<file path="config.mk">
export PLATFORM = ihp-sg13g2
export DESIGN_NAME = serial_sub_ctrl
export DESIGN_NICKNAME = d
export VERILOG_FILES = /design/src/rtl/serial_sub_ctrl.sv
export SDC_FILE = /design/constraint.sdc
export NUM_CORES = 1
export LEC_CHECK = 0
export ABC_AREA = 1
export BUFFER_PORTS_ARGS = -buffer_cell sg13g2_buf_4
export CAP_MARGIN = 15
export CORE_UTILIZATION = 57
export CTS_BUF_LIST = sg13g2_buf_8
export CTS_CLUSTER_SIZE = 4
export DETAILED_ROUTE_END_ITERATION = 12
export PLACE_DENSITY = 0.79
export SLEW_MARGIN = 5
export SYNTH_ARGS = -nofsm -noshare
export SYNTH_HDL_FRONTEND = slang
export SYNTH_SLANG_ARGS = --single-unit
</file>
<file path="constraint.sdc">
create_clock -name clk -period 1.19 [get_ports clk]
set_clock_uncertainty 0.15 [all_clocks]
set_input_delay 0.119 -clock clk [delete_from_list [all_inputs] [get_ports clk]]
set_output_delay 0.119 -clock clk [all_outputs]
set_load 0.05 [all_outputs]
</file>
<file path="src/rtl/serial_sub_ctrl.sv">
// Bit-serial subtractor: one bit per clock, LSB first, with a valid/ready
// operand port and a valid/ready result port. `SERIAL_SUB_ZERO_FLAG_EN adds a zero-result flag.
module serial_sub_ctrl #(
    parameter int WIDTH = 8
) (
    input  logic             clk,
    input  logic             rst,
    input  logic             in_valid,
    output logic             in_ready,
    input  logic [WIDTH-1:0] a,
    input  logic [WIDTH-1:0] b,
    output logic             out_valid,
    input  logic             out_ready,
    output logic [WIDTH-1:0] diff,
    output logic             bo,
`ifdef SERIAL_SUB_ZERO_FLAG_EN
    output logic             zero,
`endif
    output logic             busy
);

    localparam int CW = (WIDTH > 2) ? $clog2(WIDTH) : 1;

    localparam logic [1:0] IDLE = 2'd0;
    localparam logic [1:0] RUN  = 2'd1;
    localparam logic [1:0] DONE = 2'd2;

    logic [1:0]       state_reg, state_next;
    logic [WIDTH-1:0] a_reg, a_next;
    logic [WIDTH-1:0] b_reg, b_next;
    logic [WIDTH-1:0] res_reg, res_next;
    logic [WIDTH-1:0] diff_reg, diff_next;
    logic [CW-1:0]    cnt_reg, cnt_next;
    logic             br_reg, br_next;
    logic             bo_reg, bo_next;
`ifdef SERIAL_SUB_ZERO_FLAG_EN
    logic             zero_reg, zero_next;
`endif

    logic [WIDTH-1:0] a_shift;
    logic [WIDTH-1:0] b_shift;
    logic [WIDTH-1:0] res_shift;
    logic             bit_d;
    logic             bit_br;
    logic             last_bit;

    // One full-subtractor cell applied to the current LSBs.
    assign bit_d    = a_reg[0] ^ b_reg[0] ^ br_reg;
    assign bit_br   = (~a_reg[0] & b_reg[0]) | (~(a_reg[0] ^ b_reg[0]) & br_reg);
    assign last_bit = (cnt_reg == CW'(WIDTH - 1));

    genvar gi;
    generate
        for (gi = 0; gi < WIDTH - 1; gi = gi + 1) begin : g_shift
            assign a_shift[gi]   = a_reg[gi+1];
            assign b_shift[gi]   = b_reg[gi+1];
            assign res_shift[gi] = res_reg[gi+1];
        end
    endgenerate

    assign a_shift[WIDTH-1]   = 1'b0;
    assign b_shift[WIDTH-1]   = 1'b0;
    assign res_shift[WIDTH-1] = bit_d;

    // The result accumulates in res_reg; diff/bo are only updated when the
    // last bit lands, so the previous result stays visible while running.
    always_comb begin
        state_next = state_reg;
        a_next     = a_reg;
        b_next     = b_reg;
        res_next   = res_reg;
        diff_next  = diff_reg;
        cnt_next   = cnt_reg;
        br_next    = br_reg;
        bo_next    = bo_reg;
`ifdef SERIAL_SUB_ZERO_FLAG_EN
        zero_next  = zero_reg;
`endif
        case (state_reg)
            IDLE: begin
                if (in_valid) begin
                    a_next     = a;
                    b_next     = b;
                    res_next   = '0;
                    cnt_next   = '0;
                    br_next    = 1'b0;
                    state_next = RUN;
                end
            end
            RUN: begin
                a_next   = a_shift;
                b_next   = b_shift;
                res_next = res_shift;
                br_next  = bit_br;
                cnt_next = cnt_reg + CW'(1);
                if (last_bit) begin
                    diff_next  = res_shift;
                    bo_next    = bit_br;
`ifdef SERIAL_SUB_ZERO_FLAG_EN
                    zero_next  = (res_shift == '0);
`endif
                    state_next = DONE;
                end
            end
            DONE: begin
                if (out_ready) begin
                    state_next = IDLE;
                end
            end
            default: begin
                state_next = IDLE;
            end
        endcase
    end

    always_ff @(posedge clk) begin
        if (rst) begin
            state_reg <= IDLE;
            a_reg     <= '0;
            b_reg     <= '0;
            res_reg   <= '0;
            diff_reg  <= '0;
            cnt_reg   <= '0;
            br_reg    <= 1'b0;
            bo_reg    <= 1'b0;
`ifdef SERIAL_SUB_ZERO_FLAG_EN
            zero_reg  <= 1'b0;
`endif
        end else begin
            state_reg <= state_next;
            a_reg     <= a_next;
            b_reg     <= b_next;
            res_reg   <= res_next;
            diff_reg  <= diff_next;
            cnt_reg   <= cnt_next;
            br_reg    <= br_next;
            bo_reg    <= bo_next;
`ifdef SERIAL_SUB_ZERO_FLAG_EN
            zero_reg  <= zero_next;
`endif
        end
    end

    assign in_ready  = (state_reg == IDLE);
    assign busy      = (state_reg == RUN);
    assign out_valid = (state_reg == DONE);
    assign diff      = diff_reg;
    assign bo        = bo_reg;
`ifdef SERIAL_SUB_ZERO_FLAG_EN
    assign zero      = zero_reg;
`endif

endmodule

</file>
* Yosys cells after proc, flatten, opt, wreduce, memory -nomap -nowiden
Index checks and enable logic that the tools add are counted.
** Operators by class
- $add $sub $neg :: 1
- Equality and inequality tests :: 6
- Mux-type cells :: 14
- Bitwise gates (word level) :: 7
- Reductions and logical operators :: 5
** Operators by type and width (number)
- 8-bit case mux with 2 select lines :: 3
- 8-bit 2-to-1 mux :: 3
- 2-bit 2-to-1 mux :: 3
- 2-bit case mux with 3 select lines :: 1
- 3-bit case mux with 2 select lines :: 1
- 2-bit by 1-bit inequality test with 1-bit output, second input constant :: 2
- 2-bit AND reduction :: 2
- 3-bit by 1-bit adder with 3-bit output, second input constant :: 1
- 3-bit == test, second input constant :: 1
- 3-bit 2-to-1 mux :: 1
- 3-bit AND reduction :: 1
- 1-bit bitwise AND :: 2
- 2-bit by 1-bit == test with 1-bit output, second input constant :: 1
- 2-bit == test, second input constant :: 1
- 2-bit zero test :: 1
- 2-bit inequality test, second input constant :: 1
- 1-bit NOT :: 2
- 1-bit case mux with 2 select lines :: 1
- 2-bit nonzero test :: 1
- 1-bit XOR :: 2
- 1-bit 2-to-1 mux :: 1
- 1-bit bitwise OR :: 1
** Storage, ports and cells
- Flip-flop bits (word level) :: 39
- Input port bits :: 20
- Output and inout port bits :: 12
- Logic and storage cells :: 41

* Longest topological paths before layout
Gate-level depths: netlist of the first run.
- Word-level depth :: 5
- Depth in mapped cells :: 6
- Depth with buffers taken out :: 6

* Least setup slack after synthesis of the first run
No wires, ideal clock.
- Path kind :: register -> register
- Start :: register state_reg[1]
- End :: register state_reg[1]
- Setup time :: 0.126 ns
- Arrival :: 0.779 ns
- Data required time :: 0.914 ns
- Path slack :: 0.135 ns
- Cell stages (with the launch flop) :: 5
- Cells stage by stage :: dfrbpq_1 -> inv_1 -> nor2_1 -> nand2b_1 -> a21oi_1
** Between the ends
- Cells in the longest elaborated chain, start to end :: 3
- Elaborated cells on any way between the ends :: 8
** Ends and longest elaborated chain
- from (decl) :: RTL line 28 : logic [1:0] state_reg, state_next;
- from (signal assigned) :: RTL line 130 : state_reg <= state_next;
- 2-bit == test *
- named net out_valid :: RTL line 12 : output logic out_valid,
- 2-bit by 1-bit inequality test with 1-bit output (no line)
- 3-bit AND reduction (no line)
Mark *: on every way through the listed nets, which the timed path passes. The rest lies on a longest branch.
A chain may end at the register's enable or synchronous reset.

* Worst setup path after layout of the first run
- Start :: register state_reg[0]
- End :: output busy
** Between the ends
- Cells in the longest elaborated chain, start to end :: 1
** Ends and longest elaborated chain
- 2-bit by 1-bit == test with 1-bit output :: RTL line 145 : assign busy = (state_reg == RUN);
- to (decl) :: RTL line 19 : output logic busy
Every way passes these cells.

==> results of run 1 <==
-- area by class of cell --
class	count	area [µm²]	area share, %
inverters	12	72.6	1.68
repair buffers	53	671	15.5
clock inverters	2	10.9	0.252
multi-input cells	141	1220	28.3
flip-flops and latches	38	1860	43.0
clock buffers	9	212	4.91
tie cells	38	276	6.37
-- placed cells by master (no fill, tap or decap), drive strengths merged --
cell	n
o21ai	17
a22oi	3
nor2	30
nand2	22
dlygate4sd3	2
nor2b	16
inv	14
tiehi	38
nand2b	2
nand3	2
buf	60
nor3	7
a21oi	42
dfrbpq	38
-- per-layer routing --
| layer | part of all wire, % | vias up | routed length, µm | track usage (%) |
|---|---|---|---|---|
| Metal1 | - | 843 | - | - |
| Metal2 | 56 | 617 | 3020 | 17.1 |
| Metal3 | 41 | 21 | 2220 | 9.75 |
| Metal4 | 2.1 | 0 | 110 | 0 |
| Metal5 | 0 | - | 0 | 0 |
-- worst register-to-register path: stages (launching register included) --
cell      delay (ps)
dfrbpq_1         190
inv_2             50
a21oi_2          150
buf_2            170
buf_8            100
o21ai_1           60
a21oi_1           80
-- timing repair --
action	4_1_cts	5_1_grt
setup endpoints to repair	1	1
hold endpoints to repair	6	1
gates resized for setup	1	2
pin swaps	0	0
cloned	0	0
hold buffers	1	1
-- cells by family after synthesis --
group,count (synthesis),synth area share [%]
other cells,1,0.218
buf+inv,24,7.34
compound gates,62,17.3
flops,38,55.8
simple gates,79,19.3
-- synth_stat cells (3+ instances only) --
master / instances
a22oi_1: 3
nor2_1: 29
nand2_1: 20
dfrbpq_1: 38
buf_2: 3
a21oi_1: 40
nor3_1: 6
o21ai_1: 17
nor2b_1: 15
buf_8: 4
buf_1: 3
inv_2: 4
inv_1: 8
-- stage by stage --
stage / setup WS [ps] / instance area [µm²] / cells / power, W
finish: 71.1 / 4330 / 293 / 0.00294
detailed placement: 120 / 4060 / 280 / 0.00206
global placement: 161 / 4060 / 280 / 0.00205
CTS: 27.8 / 4300 / 292 / 0.00295
floorplan: 135 / 3610 / 241 / 0.00199
global route: 2.13 / 4330 / 293 / 0.00304
-- where the power goes --
part           switching [W]  internal (W)
registers          0.0000242       0.00180
clock network       0.000322      0.000559
logic               0.000132      0.000106
-- worst min-delay path by stage --
stage               startpoint      endpoint  slack [ps]  cells past startpoint
finish               out_ready  state_reg[1]          10                      3
global route         out_ready  state_reg[1]          20                      3
CTS                       b[7]      b_reg[7]           2                      3
detailed placement     diff[0]       diff[0]         130                      2
global placement       diff[0]       diff[0]         130                      2
floorplan                  rst    cnt_reg[1]          30                      1
==> key figures, run 1 <==
Floorplanning
  • Tapcell Cnt: 0
  • Die area: ~12000 µm²
  • Core area: about 5400 µm²
  • Ports: 32
  • DIE HEIGHT: between 100 and 150 µm
  • Row cnt: 19
  • Initial Utilization: between 60 and 70%
  • Die width: about 110 µm

Yosys
  • Avg Inst Size Synth: between 15 and 20 µm²
  • Seq cells post-synth: 38
  • Yosys warns: 1
  • Area leader, netlist: dfrbpq_1
  • Mapped Area: ~3300 µm²
  • Share of the synthesized area in the top cell type: around 56%
  • Post-synth top flop: dfrbpq_1
  • Main area contributors after synthesis: dfrbpq_1 56%, a21oi_1 11%, nor2_1 6.3%
  • Seq/Total Area, Yosys: between 50% and 60%
  • Distinct cells, synth: 22
  • Synthesized instance count: a little over 200

Clocking
  • H-tree Lvls: 3
  • CTS clk-pin slew, worst paths: approximately 30 ps
  • TritonCTS clock tree: done
  • Clock Path Buffers: 2
  • CTS Sinks: 38
  • CTS Buf Count: 9
  • Post-CTS Setup Inserts: 0
  • Worst-Skew Late Latency: ~170 ps
  • Clk root buf: buf_8

Worst setup path
  • CP Capture Type: output pin
  • CP Max Fanout: 8
  • R2r endpoint: b_reg[3]
  • Critical path depth in cells: 5
  • Buf+Inv Stages, Crit Path: 4
  • Element type at the critical path start: register
  • Cell family with the largest share of critical-path delay: buffers and inverters
  • RR Startpoint: state_reg[0]
  • Worst r2r path cells: 6
  • CP max stage cell: dfrbpq_1
  • Crit. Startpoint: state_reg[0]
  • Largest stage delay on the critical path: approximately 190 ps
  • Worst EP arrival: 850 ps
  • Critical path data required time: around 900 ps
  • Critical-path cell list: inv_2 > nor2_2 > buf_8 > buf_2 > buf_4
  • Reg2Reg Setup Slack: 120 ps
  • Crit path to: busy
  • CP Class: reg2out

Detailed routing
  • Vias after detailed routing: between 1k and 1.5k
  • DRC Markers: 0
  • Average wire per standard cell: 18.2 µm
  • DRT iter0 DRCs: 79
  • Drt total wl: roughly 5300 µm
  • Vias per inst: roughly 5
  • Antenna Nets Post-Route: 0
  • First drt pass iteration count: 4

Timing
  • Max-fanout violation count: 0
  • Min Hold Slack: roughly 12 ps
  • Fmax: around 900 MHz
  • RSZ-0062 raised after global routing: false
  • Setup TNS: 0 ps
  • Setup violators final: 0
  • Tightest Pin Transition: about 170 ps
  • Fin crit period: about 1100 ps
  • Final Hold Viols: 0
  • Max transition margin: 93.1%
  • Final Max Tran Viols: 0
  • Final period util: 94.0%

Power and ir drop
  • Cell area power density: a little under 700 nW/µm²
  • Leak: just under 100 nW
  • Peak supply drop: 9.99 mV

Placed design
  • Routability cong.: about 0.48
  • IO buf count: 31
  • Hpwl dp: 4200 µm

Job
  • Max Cap Violations: 0

Finish
  • Final Util: 79.4%
  • Share of cells above drive strength 1: 20.1%
  • # fillers: roughly 230
  • ANT cells: 0
  • Area growth from synthesis to layout: 29.7%
  • Fin nets: ~310

Run status
  • Outcome: complete, no violations

Global routing
  • Initial antenna violation count: 0
  • Number of global-route vias before repair: 1559
  • Total gr overflow: 0
  • Largest net degree at the start of global routing: 9
  • First-pass GRT wire length: 8840 µm
  • GR Util All Layers: between 6 and 7%

Hold path
  • Worst Hold Class: in2reg
Note: power is estimated with default switching activity, not from simulation.
==> inputs of run 2 (changes only) <==
--- a/config.mk
+++ b/config.mk
@@ -14,4 +14,5 @@
 export DETAILED_ROUTE_END_ITERATION = 12
 export PLACE_DENSITY = 0.79
+export RECOVER_POWER = 50
 export SLEW_MARGIN = 5
 export SYNTH_ARGS = -nofsm -noshare
--- a/constraint.sdc
+++ b/constraint.sdc
@@ -3,3 +3,3 @@
 set_input_delay 0.119 -clock clk [delete_from_list [all_inputs] [get_ports clk]]
 set_output_delay 0.119 -clock clk [all_outputs]
-set_load 0.05 [all_outputs]
+set_load 0.1 [all_outputs]
==> run 2 against run 1 <==
  * Global-route usage is 0.38 points higher
  * Setup slack better by 20 ps
  * First-iteration DRC count is 5.1% lower
  * Flip-flop and latch count stayed put
  * Cell area is 1.9% lower
  * Via count is 3.2% higher
  * Non-clock buffer count is 2 higher
  * Total power is 0.54% higher
  * Sequential power hardly changed
  * Critical endpoint is now res_reg[3]
  * Largest power group unchanged
==> key figures, run 2 (same netlist as run 1, synthesis figures left out) <==
Clocking
  • CTS clk-pin slew, worst paths: approximately 30 ps
  • Post-CTS Setup Inserts: 0
  • Clk root buf: buf_8
  • CTS Sinks: 38
  • Worst-Skew Late Latency: approximately 170 ps
  • Clock Path Buffers: 2
  • CTS Buf Count: 9
  • H-tree Lvls: 3
  • TritonCTS clock tree: done

Placed design
  • Routability cong.: roughly 0.47
  • IO buf count: 31
  • Cells after DPL: ~280
  • Hpwl dp: around 4300 µm
  • Area after DPL: between 4000 and 5000 µm²

Finish
  • Register Area: between 1500 and 2000 µm²
  • # fillers: 243
  • Fin nets: between 300 and 400
  • Final Util: approximately 80%
  • Commonest cells after routing, fill and taps aside: 40 x a21oi_1, 38 x dfrbpq_1, 38 x tiehi, 28 x nor2_1, 25 x buf_1
  • Area growth from synthesis to layout: 27.2%
  • Post-route insts no fill: between 200 and 300
  • ANT cells: 0
  • Multi-input logic area: 1230 µm²
  • Commonest non-fill, non-tap cell in the layout: a21oi_1
  • Share of cells above drive strength 1: 16.6%
  • Post-layout instance area: 4250 µm²

Global routing
  • First-pass GRT wire length: around 9200 µm
  • Number of global-route vias before repair: approximately 1.6k
  • Initial antenna violation count: 0
  • GR Util All Layers: under 10%
  • Largest net degree at the start of global routing: 9
  • Total gr overflow: 0

Worst setup path
  • RR Startpoint: state_reg[0]
  • CP Max Fanout: 7
  • CP Capture Type: register
  • Crit. Startpoint: state_reg[0]
  • Critical path data required time: 1080 ps
  • Worst EP arrival: 990 ps
  • Reg2Reg Setup Slack: ~90 ps
  • CP Class: reg2reg
  • Element type at the critical path start: register

Floorplanning
  • Die width: 112 µm
  • Row cnt: 19
  • Die area: roughly 12000 µm²
  • Ports: 32
  • Initial Utilization: 61.3%
  • Tapcell Cnt: 0
  • Core area: between 5000 and 6000 µm²
  • DIE HEIGHT: between 100 and 150 µm

Detailed routing
  • DRC Markers: 0
  • DRT iter0 DRCs: 75
  • Average wire per standard cell: 19.2 µm
  • First drt pass iteration count: 4
  • Vias per inst: 5.18
  • Antenna Nets Post-Route: 0
  • Vias after detailed routing: roughly 1.5k
  • Drt total wl: approximately 5700 µm

Power and ir drop
  • Peak supply drop: a little under 7 mV
  • Cell area power density: roughly 700 nW/µm²
  • Tot Pwr: around 0.003 W
  • Leak: slightly below 100 nW

Timing
  • Setup TNS: 0 ps
  • RSZ-0062 raised after global routing: false
  • Setup violators final: 0
  • Max transition margin: 83.1%
  • Tightest Pin Transition: about 430 ps
  • Final Max Tran Viols: 0
  • Fin crit period: approximately 1100 ps
  • Fmax: a little over 900 MHz
  • Final Hold Viols: 0
  • Final period util: 92.4%
  • Max-fanout violation count: 0

Hold path
  • Worst Hold Class: in2reg
  • Min-delay src: a[7]

Job
  • Max Cap Violations: 0

Run status
  • Outcome: complete, no violations
run 2: cell count changes in the layout (fill, tap and decap cells not counted):
| cell | change |
|---|---|
| buf_2 | +2 |
| nor2_1 | -1 |
| buf_8 | -1 |
| buf_4 | -12 |
| buf_1 | +13 |
| nor2_2 | +1 |
run 2: where the power goes:
part / internal (W) / total, W / switching [W]
combinational: 0.000100 / 0.000244 / 0.000143
sequential: 0.00180 / 0.00182 / 0.0000238
clock: 0.000559 / 0.000892 / 0.000333
total: 0.00246 / 0.00296 / 0.000499
run 2: path summary, 6_finish.rpt:
kind,endpoint,cells past startpoint
max,res_reg[3],6
min,a_reg[7],3
max reg2reg,res_reg[3],6
min reg2reg,diff[0],2
run 2: per-stage QoR:
step / hold WS [ps] / worst slack (ps)
floorplan: 25.3 / 134
global placement: 130 / 143
detailed placement: 133 / 110
CTS: 1.92 / 49.0
global route: 4.25 / 5.28
finish: 11.6 / 91.0
run 2: cell type report:
class | instances | share of cell area (%)
flip-flops and latches | 38 | 43.8
multi-input cells | 141 | 28.9
repair buffers | 55 | 13.8
tie cells | 38 | 6.50
clock buffers | 9 | 5.00
inverters | 12 | 1.71
clock inverters | 2 | 0.256
run 2: layer usage:
metal | GRT usage (%) | up-vias | wire length, µm
Metal1 | - | 850 | -
Metal2 | 18.9 | 665 | 3260
Metal3 | 9.72 | 14 | 2350
Metal4 | 0 | 0 | 58
Metal5 | 0 | - | 0
run 2: critical path: stages (launching register included):
cell      delay [ps]
dfrbpq_1         190
inv_2             50
a21oi_2          110
inv_1            160
buf_1            160
nand2_1           80
a21oi_1           80
run 2: what timing repair did:
item / CTS / global route
resized for setup: 1 / 3
endpoints found under the hold margin: 5 / 0
setup endpoints to repair: 1 / 4
hold buffers: 2 / 0
==> inputs of run 3 (changes only) <==
Settings changed: ABC_AREA 1 to default.
==> run 3 against run 2 <==
  * Maximum frequency down 7.3%
  * First-iteration DRC count increased by 25%
  * Sequential power barely moved
  * Clock power decreased by 1%
  * Sequential share of layout area shrank 1.1 points
  * Setup slack worse by 87 ps
  * Core utilization decreased by 2.9 points
  * Via count shrank 3.9%
  * Clock-buffer cell count stayed put
  * Flip-flop and latch count unchanged
  * Synthesized cell count decreased by 6.9%
  * Highest routed layer unchanged
==> key figures, run 3 <==
Hold path
  • Worst Hold Class: in2reg

Global routing
  • First-pass GRT wire length: ~9200 µm
  • Number of global-route vias before repair: approximately 1.6k
  • Global Route Metal4 Usage: 0%
  • GRT Metal2 Usage: ~18%
  • Total gr overflow: 0
  • Most Crowded Layer GR: Metal2
  • Initial antenna violation count: 0
  • Metal3 Use GR: about a tenth
  • Largest net degree at the start of global routing: 9
  • GR Util All Layers: under 10%

Floorplanning
  • Die area: approximately 13000 µm²
  • Row cnt: 20
  • Initial Utilization: between 50% and 60%
  • DIE HEIGHT: between 100 and 150 µm
  • Ports: 32
  • Tapcell Cnt: 0
  • Core area: 5810 µm²
  • Die width: 112 µm

Detailed routing
  • Vias after detailed routing: between 1k and 1.5k
  • Average wire per standard cell: slightly below 20 µm
  • DRC Markers: 0
  • Drt total wl: 5630 µm
  • Vias per inst: 5.14
  • Antenna Nets Post-Route: 0
  • DRT iter0 DRCs: 94
  • First drt pass iteration count: 4

Yosys
  • Post-synthesis mux area share: under 10%
  • Mapped Area: 3410 µm²
  • Largest family of logic cells by synthesized area: simple AND/OR/NAND/NOR gates
  • Simple-Gate Fraction of Synth Area: a little over a fifth
  • Post-synth top flop: dfrbpq_1
  • Yosys warns: 1
  • Seq/Total Area, Yosys: roughly 55%
  • Area leader, netlist: dfrbpq_1
  • Compound-gate portion of the synthesized area: under 10%
  • Synthesized instance count: 190
  • Main area contributors after synthesis: dfrbpq_1 55%, nor2_1 9.6%, mux2_1 8.0%
  • Top-count cell post-synth: nor2_1
  • Share of the synthesized area in the top cell type: 54.6%
  • Seq cells post-synth: 38
  • Avg Inst Size Synth: ~18 µm²
  • Area share of xor/xnor cells in the synthesized design: 1.28%
  • Post-synth top cells: 45 x nor2_1, 38 x dfrbpq_1, 19 x nand2_1
  • Distinct cells, synth: 24

Finish
  • Area growth from synthesis to layout: 27.6%
  • Final Util: about three quarters
  • ANT cells: 0
  • Commonest cells after routing, fill and taps aside: 45 x nor2_1, 38 x dfrbpq_1, 38 x tiehi, 33 x buf_1, 21 x buf_4
  • Share of cells above drive strength 1: 17.1%
  • Commonest non-fill, non-tap cell in the layout: nor2_1
  • Post-layout instance area: roughly 4400 µm²
  • Fin nets: a little over 300

Timing
  • Worst Slack Setup Final: between 3 and 4 ps
  • Max transition margin: a little over four fifths
  • Final period util: 99.7%
  • Final Max Tran Viols: 0
  • Fin crit period: between 1000 and 1500 ps
  • Fmax: 843 MHz
  • Final Hold Viols: 0
  • Setup violators final: 0
  • Max-fanout violation count: 0
  • Tightest Pin Transition: around 420 ps

Power and ir drop
  • Leak: 115 nW
  • Cell area power density: about 670 nW/µm²
  • Tot Pwr: slightly below 0.003 W
  • Peak supply drop: around 5.2 mV

Clocking
  • TritonCTS clock tree: done
  • CTS clk-pin slew, worst paths: 30 ps
  • H-tree Lvls: 3
  • CTS Sinks: 38
  • Worst-Skew Late Latency: 170 ps
  • CTS Buf Count: 9
  • Clock Path Buffers: 2
  • Clk root buf: buf_8

Worst setup path
  • CP Max Fanout: 8
  • Critical-path cell list: nand4_1 > buf_1 > or2_1 > buf_4 > nand2_1 > a21oi_2
  • Worst EP arrival: 1080 ps
  • CP Capture Type: register
  • Critical path data required time: between 1000 and 1500 ps
  • Largest stage delay on the critical path: 260 ps
  • Element type at the critical path start: register
  • CP Class: reg2reg
  • CP max stage cell: dfrbpq_1

Run status
  • Outcome: complete, no violations

Placed design
  • Hpwl dp: ~4300 µm
  • IO buf count: 31
  • Post-place setup slack: 17.3 ps
  • Routability cong.: 0.490
  • Area after DPL: about 4100 µm²

Job
  • Max Cap Violations: 0
## run 3: worst paths after layout
check	from	to	slack, ps	cells after the start
worst min-delay path	out_ready	state_reg[1]	20	3
worst max-delay path	state_reg[0]	diff[1]	4	6
worst min register to register	diff[7]	diff[7]	150	2
worst max register to register	state_reg[0]	diff[1]	4	6
## run 3: layout make-up
type,count,area [µm²]
Clock buffer,9,212
Clock inverter,2,10.9
Fill cell,273,1450
Inverter,3,18.1
Multi-Input combinational cell,136,1360
Sequential cell,38,1860
Tie cell,38,276
Timing Repair Buffer,60,621
## run 3: logic make-up after synthesis
kind of cell | after synthesis
other cells | 1
mux | 15
flops | 38
buf+inv | 15
xor+xnor | 3
compound gates | 25
simple gates | 93
## run 3: power breakdown
group          switching, W  internal, W
Combinational      0.000120     0.000114
Clock              0.000324     0.000559
Sequential        0.0000244      0.00179
## run 3: layer usage
| layer | vias up | wire length [µm] | share of wire (%) |
|---|---|---|---|
| Metal4 | 0 | 76 | 1.3 |
| Metal5 | - | 0 | 0 |
| Metal1 | 826 | - | - |
| Metal2 | 628 | 3220 | 57 |
| Metal3 | 16 | 2340 | 42 |
## run 3: per-stage QoR
stage | instances | hold slack [ps] | setup TNS, ps
floorplan | 227 | 109 | 0
global placement | 270 | 138 | 0
detailed placement | 270 | 142 | 0
CTS | 282 | 18.3 | 0
global route | 286 | 33.4 | -432
finish | 286 | 22.4 | 0
## run 3: worst max-delay path, delay by kind of cell, from the launching register on
family	cells	cell delay, ps
flip-flops	1	260
AND/OR/NAND/NOR	3	360
AO/OA/AOI/OAI	1	60
buffers and inverters	2	230
## run 3: what timing repair did
item	4_1_cts	5_1_grt
setup endpoints to repair	1	12
hold buffers	1	0
cloned	0	0
pin swaps	0	2
gates resized for setup	1	4
endpoints found under the hold margin	2	0
setup buffers	0	4
